### src/rtl/alu_op_sequencer.sv
`default_nettype none
// ============================================================================
//  Module      : alu_op_sequencer
//  Description : Command-side initiator for a combinational 4-op ALU. It reads
//                operands from a small register file, runs the ALU and writes
//                the result back, and returns each result on a valid/ready port.
//  Revision    : 1.0  initial release
// ============================================================================
module alu_op_sequencer #(
  parameter int WIDTH = 4,
  parameter int NREGS = 4,
  localparam int AW = $clog2(NREGS)
) (
  input  logic             clk,
  input  logic             rst_n,
  input  logic             cmd_valid,
  output logic             cmd_ready,
  input  logic             cmd_load,
  input  logic [1:0]       cmd_op,
  input  logic [AW-1:0]    cmd_dst,
  input  logic [AW-1:0]    cmd_srca,
  input  logic [AW-1:0]    cmd_srcb,
  input  logic [WIDTH-1:0] cmd_imm,
  output logic [WIDTH-1:0] alu_a,
  output logic [WIDTH-1:0] alu_b,
  output logic [1:0]       alu_s,
  input  logic [WIDTH-1:0] alu_y,
  output logic             rsp_valid,
  input  logic             rsp_ready,
  output logic [WIDTH-1:0] rsp_data,
  output logic [AW-1:0]    rsp_dst,
  output logic             rsp_zero
);

  typedef enum logic [1:0] {
    S_IDLE = 2'd0,
    S_EXEC = 2'd1,
    S_RESP = 2'd2
  } state_t;

  state_t           r_state;
  state_t           w_state_next;
  logic             w_accept;
  logic             w_rsp_done;

  logic [WIDTH-1:0] r_regs [NREGS];
  logic             r_cmd_ready;
  logic [WIDTH-1:0] r_alu_a;
  logic [WIDTH-1:0] r_alu_b;
  logic [1:0]       r_alu_s;
  logic [AW-1:0]    r_dst;
  logic             r_rsp_valid;
  logic [WIDTH-1:0] r_rsp_data;
  logic [AW-1:0]    r_rsp_dst;
  logic             r_rsp_zero;

  always_comb begin
    w_accept     = cmd_valid & r_cmd_ready;
    w_rsp_done   = r_rsp_valid & rsp_ready;
    w_state_next = r_state;
    case (r_state)
      S_IDLE:  if (w_accept) w_state_next = cmd_load ? S_RESP : S_EXEC;
      S_EXEC:  w_state_next = S_RESP;
      S_RESP:  if (w_rsp_done) w_state_next = S_IDLE;
      default: w_state_next = S_IDLE;
    endcase
  end

  always_ff @(posedge clk) begin
    if (!rst_n) begin
      r_state     <= S_IDLE;
      r_cmd_ready <= 1'b0;
      r_alu_a     <= '0;
      r_alu_b     <= '0;
      r_alu_s     <= '0;
      r_dst       <= '0;
      r_rsp_valid <= 1'b0;
      r_rsp_data  <= '0;
      r_rsp_dst   <= '0;
      r_rsp_zero  <= 1'b0;
      for (int i = 0; i < NREGS; i++) r_regs[i] <= '0;
    end else begin
      r_state <= w_state_next;
      // Ready is registered, so it lags reset release by one edge.
      r_cmd_ready <= (w_state_next == S_IDLE);
      case (r_state)
        S_IDLE: begin
          if (w_accept) begin
            if (cmd_load) begin
              r_regs[cmd_dst] <= cmd_imm;
              r_rsp_valid     <= 1'b1;
              r_rsp_data      <= cmd_imm;
              r_rsp_dst       <= cmd_dst;
              r_rsp_zero      <= (cmd_imm == '0);
            end else begin
              r_alu_a <= r_regs[cmd_srca];
              r_alu_b <= r_regs[cmd_srcb];
              r_alu_s <= cmd_op;
              r_dst   <= cmd_dst;
            end
          end
        end
        S_EXEC: begin
          r_regs[r_dst] <= alu_y;
          r_rsp_valid   <= 1'b1;
          r_rsp_data    <= alu_y;
          r_rsp_dst     <= r_dst;
          r_rsp_zero    <= (alu_y == '0);
        end
        S_RESP: begin
          if (w_rsp_done) r_rsp_valid <= 1'b0;
        end
        default: ;
      endcase
    end
  end

  assign cmd_ready = r_cmd_ready;
  assign alu_a     = r_alu_a;
  assign alu_b     = r_alu_b;
  assign alu_s     = r_alu_s;
  assign rsp_valid = r_rsp_valid;
  assign rsp_data  = r_rsp_data;
  assign rsp_dst   = r_rsp_dst;
  assign rsp_zero  = r_rsp_zero;

endmodule
`default_nettype wire
### config.mk
export PLATFORM = asap7
export DESIGN_NAME = alu_op_sequencer
export DESIGN_NICKNAME = d
export VERILOG_FILES = /design/src/rtl/alu_op_sequencer.sv
export SDC_FILE = /design/constraint.sdc
export NUM_CORES = 1
export LEC_CHECK = 0
export BUFFER_PORTS_ARGS = -buffer_cell BUFx2_ASAP7_75t_R
export CAP_MARGIN = 20
export CELL_PAD_IN_SITES_DETAIL_PLACEMENT = 0
export CELL_PAD_IN_SITES_GLOBAL_PLACEMENT = 1
export CORE_MARGIN = 1.2
export CORE_UTILIZATION = 44
export CORNER = TC
export DETAILED_ROUTE_END_ITERATION = 8
export HOLD_SLACK_MARGIN = 8.0
export PLACE_DENSITY_LB_ADDON = 0.12
export SLEW_MARGIN = 10
export SYNTH_ARGS = -nofsm -noshare
export SYNTH_HDL_FRONTEND = slang
export SYNTH_SLANG_ARGS = --single-unit
export TNS_END_PERCENT = 50
### constraint.sdc
# times in ps, capacitances in fF
create_clock -name clk -period 310 [get_ports clk]
set_clock_uncertainty 20 [all_clocks]
set_input_delay 93 -clock clk [delete_from_list [all_inputs] [get_ports clk]]
set_output_delay 93 -clock clk [all_outputs]
set_load 0.5 [all_outputs]
* Word-level counts from Yosys, hierarchy flattened
Memories as Yosys holds them, arrays and structs flattened. A register that Yosys moved wholly into a read port is not among the register bits.
Cells that the tools add are included.
** Storage, ports and cells
- Flip-flop bits (word level) :: 15
- Memory bits (writable) :: 16
- Input bits :: 21
- Output and inout bits :: 19
- Word-level logic and storage cells :: 62
- Memories kept :: 1
** Operators by class
- Eq/ne operators :: 5
- Multiplexer cells :: 32
- Bitwise operators :: 3
- Reductions and logical operators :: 13
** Memories
- r_regs :: depth 4, bits a word 4, read ports 2, clocked after memory_dff 2, wr ports 4, RTL line 46 : logic [WIDTH-1:0] r_regs [NREGS];
** Operator list (count)
- two-way mux 1 bit :: 16
- two-way mux 4 bit :: 4
- two-way mux 2 bit :: 7
- logical NOT 4 bit :: 2
- case mux 4 bit (2 select lines) :: 1
- OR reduction 4 bit :: 2
- != test 2 bit, second input constant :: 3
- case mux 2 bit (3 select lines) :: 1
- AND reduction 3 bit :: 2
- logical NOT 2 bit :: 2
- case mux 2 bit (2 select lines) :: 1
- AND reduction 4 bit :: 1
- case mux 1 bit (3 select lines) :: 1
- nonzero test 3 bit :: 1
- bitwise AND 1 bit :: 2
- equality test 2 x 1 -> 1 bit, second input constant :: 1
- equality test 2 bit, second input constant :: 1
- logical NOT 1 bit :: 2
- case mux 1 bit (2 select lines) :: 1
- nonzero test 2 bit :: 1
- NOT 1 bit :: 1

* Longest topological paths before layout
Gate-level depths: netlist (run 1).
- Depth after elaboration :: 8
- Mapped depth :: 7
- Gate-level depth less buffers :: 5

* Least setup slack after synthesis (run 1)
OpenSTA, ideal clock, no wires.
- Kind :: input to register
- Start :: input cmd_valid
- End :: register r_alu_a[0] (netlist: alu_a[0]) (read register of r_regs)
- Arrival time :: 241.1 ps
- Slack :: 28.8 ps
- Cell stages on the path :: 5
- Path through :: INVx1 -> OR5x1 -> INVx1 -> BUFx2 -> OA211x2
** Between the ends
- Word-level cells in the longest chain between the ends :: 2
** RTL lines
- start, declared :: RTL line 16 : input logic cmd_valid,
- bitwise AND 1 bit :: RTL line 58 : w_accept = cmd_valid & r_cmd_ready;
- AND reduction 3 bit (no source line)
- end, declared :: RTL line 48 : logic [WIDTH-1:0] r_alu_a;
Every way passes these cells.
A chain may end at the register's enable or synchronous reset.

==> results of run 1 <==
[area by class of cell]
class / instances / share of cell area (%)
clock buffer: 7 / 1.94
inverter: 42 / 5.37
multi-input combinational: 158 / 45.0
sequential: 39 / 32.2
tap: 60 / 4.96
timing repair buffer: 47 / 10.5
[worst max-delay path: stages, from the launching register on]
cell      delay (ps)
DFFHQNx1          77
BUFx6f            34
AO32x1            34
OA211x2           56
NAND2x1           28
AO21x2            24
[logic make-up (layout without fill, tap and decap cells)]
kind of cell,after synthesis,after routing,share of synthesized area [%]
buffers and inverters,57,96,11.0
DFF,39,39,37.1
and+or+nand+nor,84,84,25.1
AOI/OAI and AO/OA,74,74,26.7
[routing by layer]
layer,vias to the layer above,share of wire (%),track usage [%]
M1,957,-,-
M2,1225,44,16.1
M3,95,45,12.4
M4,31,6.3,1.96
M5,0,4.8,2.44
M6,0,0,0
M7,-,0,0
[state kept, by name, summed over array words and instances (netlist names)]
signal     cells
alu_a          4
r_regs        16
r_dst          2
r_state        2
rsp_zero       1
alu_s          2
cmd_ready      1
rsp_valid      1
alu_b          4
rsp_dst        2
rsp_data       4
[cell usage after synthesis]
cell and instances:
OR5x1 4, INVx3 1, AO21x2 10, DFFHQNx1 39
AOI211x1 1, OR2x2 10, AO32x1 5, BUFx3 4
AND2x2 11, OR3x1 10, BUFx6f 4, INVx1 39
OA211x2 37, AND4x1 6, AND3x1 16, OA21x2 4
AND4x2 1, NOR2x1 6, AOI21x1 3, AO21x1 12
BUFx2 6, AO221x1 1, NAND2x1 18, BUFx4f 1
OAI21x1 1, NAND2x2 2, INVx2 2
[power breakdown]
| group | internal, W | switching [W] | total [W] |
|---|---|---|---|
| logic | 0.0000344 | 0.0000320 | 0.0000665 |
| clock network | 0.0000358 | 0.0000479 | 0.0000838 |
| registers | 0.000161 | 0.00000507 | 0.000166 |
[final timing paths]
kind                   start  slack (ps)           end
setup / recovery  r_state[1]          25  r_regs[2][2]
hold / removal      rsp_zero          39      rsp_zero
setup reg to reg  r_state[1]          25  r_regs[2][2]
hold reg to reg     rsp_zero          39      rsp_zero
[metrics by stage]
stage / instances / worst slack, ps
after floorplan: 254 / 28.8
after global placement: 346 / -0.935
after detailed placement: 346 / -2.68
after CTS: 353 / 25.0
after global routing: 353 / 13.3
final: 353 / 25.3
==> flow_summary.ini, run 1 <==
[outcome]
run_status = finished, final reports clean

[timing]
setup_total_negative_slack_ps = 0
finalCritPeriodShare_pct = 91.8
finalHoldWorstSlack_ps = 39.0
post-route-min-period_ps = 285
setup_viol = 0
report.final.hold_viol_count = 0
max-slew-margin-rel_pct = 75.7
rsz0062_at_grt = false
maxSlewViolCount = 0
worst-slew-pin-transition_ps = 77.6
fmax_mhz = 3510

[final_layout]
total_area_of_multi_input_combinational_cells_um2 = 15.9
final_area_um2 = 35.3
areaGrowthSynthToFinish_pct = 15.2
postLayoutCoreUtil_pct = 52.7
final_net_count = 314
ff_latch_area_um2 = 11.4
layout_common_cells = BUFx2 (44), INVx1 (39), DFFHQNx1 (39), OA211x2 (37), NAND2x1 (18)
fillers = 379
antenna-diode-count = 0
layout.cells.most_common = BUFx2
final_layout_size_suffix_gt1_share_pct = 45.1

[hold_path]
min_delay_path_depth = 1
hold_path.class = flip-flop to flip-flop

[global_route]
grt_start_max_net_pins = 41
grt_util_all_layers_pct = 6.73
globalRoute.totalOverflow = 0
grt_first_pass_wirelength_um = 985
vias_in_the_first_global_route = 2160

[clock_tree]
cts-resized-gates = 0
cts_tree = done
cts_hold_buffers = 0
cts_post_setup_buffers_inserted = 0
tritoncts.num_buffers = 5
ctsHtreeMaxLevel = 2
clk-insertion-delay-late_ps = 52
clk_pin_slew_ps = 34
clock_tree.root_cell = BUFx2
numClockSinks = 39
clockBufferDepth = 2

[setup_path]
cp_data_required_time_ps = 333
worstRegToRegCells = 5
critical_setup_path_class = flip-flop to flip-flop
end_kind = flip-flop
critical_path.startpoint_type = flip-flop
path_max_fanout = 11
arrival_time_at_the_worst_endpoint_ps = 307

[placed_design]
port-buffer-count = 39
post_dp_cell_area_um2 = 34.6
dp_hpwl_um = 481
routability_congestion = 0.552

[synthesis]
avgSynthCellArea_um2 = 0.121
yosys_warnings = 1
synth_nets = 275
yosysUniqueCellTypes = 27
yosys.area.top_type_share_pct = 37.1
yosysTopAreaCell = DFFHQNx1
ys_top_cells_by_area = DFFHQNx1 (37%), OA211x2 (14%), INVx1 (5.6%)
ys_seq_area_share_pct = 37.1
syn-cell-area_um2 = 30.6
postSynthRegisterBits = 39
synthCells = 254

[route]
wire_per_inst_um = 1.76
route.m3.wl_um = 276
routed-via-count = 2308
m2_length_um = 273
detailedRoute.firstIterationViolations = 72
drtPass1Iterations = 4
drt-vias-per-instance = 6.54
route.detailed.drc = 0
route.final.wire_length_um = 620
m4WireLength_um = 39
drtAntennaViolNets = 0

[floorplan]
ioPinCount = 40
initial_utilization_pct = 45.8
die_w_um = 10.7
floorplan.rows = 30
die-area_um2 = 115
die_height_um = 10.7
core_area_um2 = 66.9

[power]
leakagePower_nw = 33.2
power_density_nw_per_um2 = 8960
max-vdd-ir-drop_uv = 2650
power.total_w = 0.000316

[run]
maxCapViolations = 0
(Power assumes the default switching activity.)
==> run 2, diff against run 1 <==
CORE_MARGIN = 3   (was 1.2)
==> run 2 against run 1 <==
Against the previous run: via count is 0.22% higher; clock power is 5.0% higher; register-to-register slack worse by 5 ps; total power is 1.5% higher; final cell count is 0.57% higher; final area is 0.29% higher; first-iteration DRC count is 17% higher; worst setup slack worse by 5.4 ps; count of clock-buffer cells in the layout stayed put; wire length is 13% higher; critical path depth is 1 lower.
==> flow_summary.ini, run 2 (synthesis results as in run 1) <==
[outcome]
run_status = finished, final reports clean

[clock_tree]
cts-resized-gates = 0
tritoncts.num_buffers = 5
clock_tree.root_cell = BUFx2
clockBufferDepth = 2
ctsHtreeMaxLevel = 2
cts_post_setup_buffers_inserted = 0
clk_pin_slew_ps = 38
cts_hold_buffers = 0
cts_tree = done
numClockSinks = 39
clk-insertion-delay-late_ps = 55

[timing]
max-slew-margin-rel_pct = 74.5
worst-slew-pin-transition_ps = 81.5
setup_total_negative_slack_ps = 0
maxSlewViolCount = 0
report.final.hold_viol_count = 0
rsz0062_at_grt = false
setup_viol = 0
post-route-min-period_ps = 290
fmax_mhz = 3450
finalCritPeriodShare_pct = 93.6
layout_setup_ws_ps = 19.9
finalHoldWorstSlack_ps = 37.6

[hold_path]
hold_path.class = flip-flop to flip-flop
hp-start = rsp_zero
min_delay_path_depth = 1

[setup_path]
path_max_fanout = 14
worstRegToRegCells = 4
critical_setup_path_class = flip-flop to flip-flop
r2r_setup_slk_ps = 20
end_kind = flip-flop
critical_path.startpoint_type = flip-flop
r2r-start = r_state[0]
cp_data_required_time_ps = 332
arrival_time_at_the_worst_endpoint_ps = 312
cp-startpoint = r_state[0]

[placed_design]
pre_cts_slack_ps = -2.92
post_dp_cell_area_um2 = 34.6
dp_hpwl_um = 556
routability_congestion = 0.531
placed_instance_count = 347
port-buffer-count = 39

[final_layout]
top_register_by_number_of_flip_flops = r_regs
largest_register_ffs = 16
fillers = 405
layout.cells.most_common = BUFx2
layout_common_cells = BUFx2 (44), INVx1 (39), DFFHQNx1 (39), OA211x2 (37), NAND2x1 (18)
antenna-diode-count = 0
ff_latch_area_um2 = 11.4
areaGrowthSynthToFinish_pct = 15.6
final_layout_size_suffix_gt1_share_pct = 45.4
total_area_of_multi_input_combinational_cells_um2 = 15.9
final_net_count = 315
fin_cells = 355
final_area_um2 = 35.4

[route]
drt-vias-per-instance = 6.52
routed-via-count = 2313
wire_per_inst_um = 1.97
route.final.wire_length_um = 701
detailedRoute.firstIterationViolations = 84
drtPass1Iterations = 4
drtAntennaViolNets = 0
route.detailed.drc = 0

[global_route]
grt_first_pass_wirelength_mm = 1.09
grt_util_all_layers_pct = 4.11
grt_start_max_net_pins = 25
vias_in_the_first_global_route = 2176
globalRoute.totalOverflow = 0

[power]
power_density_nw_per_um2 = 9070
max-vdd-ir-drop_uv = 2010
leakagePower_nw = 33.2

[floorplan]
initial_utilization_pct = 45.5
core_area_um2 = 67.4
die_height_um = 14.3
ioPinCount = 40
floorplan.rows = 30
die-area_um2 = 206
die_w_um = 14.3

[run]
maxCapViolations = 0
-- run 2: layout make-up --
type                       instances  share of cell area (%)
sequential                        39                    32.1
timing repair buffer              48                    10.6
tap                               60                    4.94
multi-input combinational        158                    44.8
inverter                          42                    5.36
clock buffer                       7                    1.94
clock inverter                     1                   0.206
-- run 2: critical path: stages, from the launching register on --
cell,delay (ps)
DFFHQNx1,74
INVx3,29
OR5x1,62
INVx1,46
OA211x2,42
-- run 2: metal layers --
| metal | routed length (um) | share of wire, % | GRT usage [%] |
|---|---|---|---|
| M6 | 0 | 0 | 0 |
| M5 | 65 | 9.3 | 2.95 |
| M3 | 295 | 42 | 7.09 |
| M4 | 54 | 7.7 | 1.21 |
| M7 | 0 | 0 | 0 |
| M2 | 285 | 41 | 8.97 |
-- run 2: power by group --
group	leakage, nW	total [W]	switching [W]	internal [W]
combinational	23.7	0.0000671	0.0000326	0.0000345
sequential	8.65	0.000166	0.00000502	0.000161
clock	0.861	0.0000880	0.0000509	0.0000371
total	33.2	0.000321	0.0000886	0.000232
-- run 2: path summary, 6_finish.rpt --
check                                end
worst max-delay path            alu_a[3]
worst min-delay path            rsp_zero
worst max register to register  alu_a[3]
worst min register to register  rsp_zero
-- run 2: stage by stage --
stage          utilization [%]  total power [W]
6_report                  52.5         0.000321
2_1_floorplan                -         0.000222
3_3_place_gp              51.4         0.000240
3_5_place_dp              51.4         0.000240
4_1_cts                   52.5         0.000323
5_1_grt                   52.5         0.000331
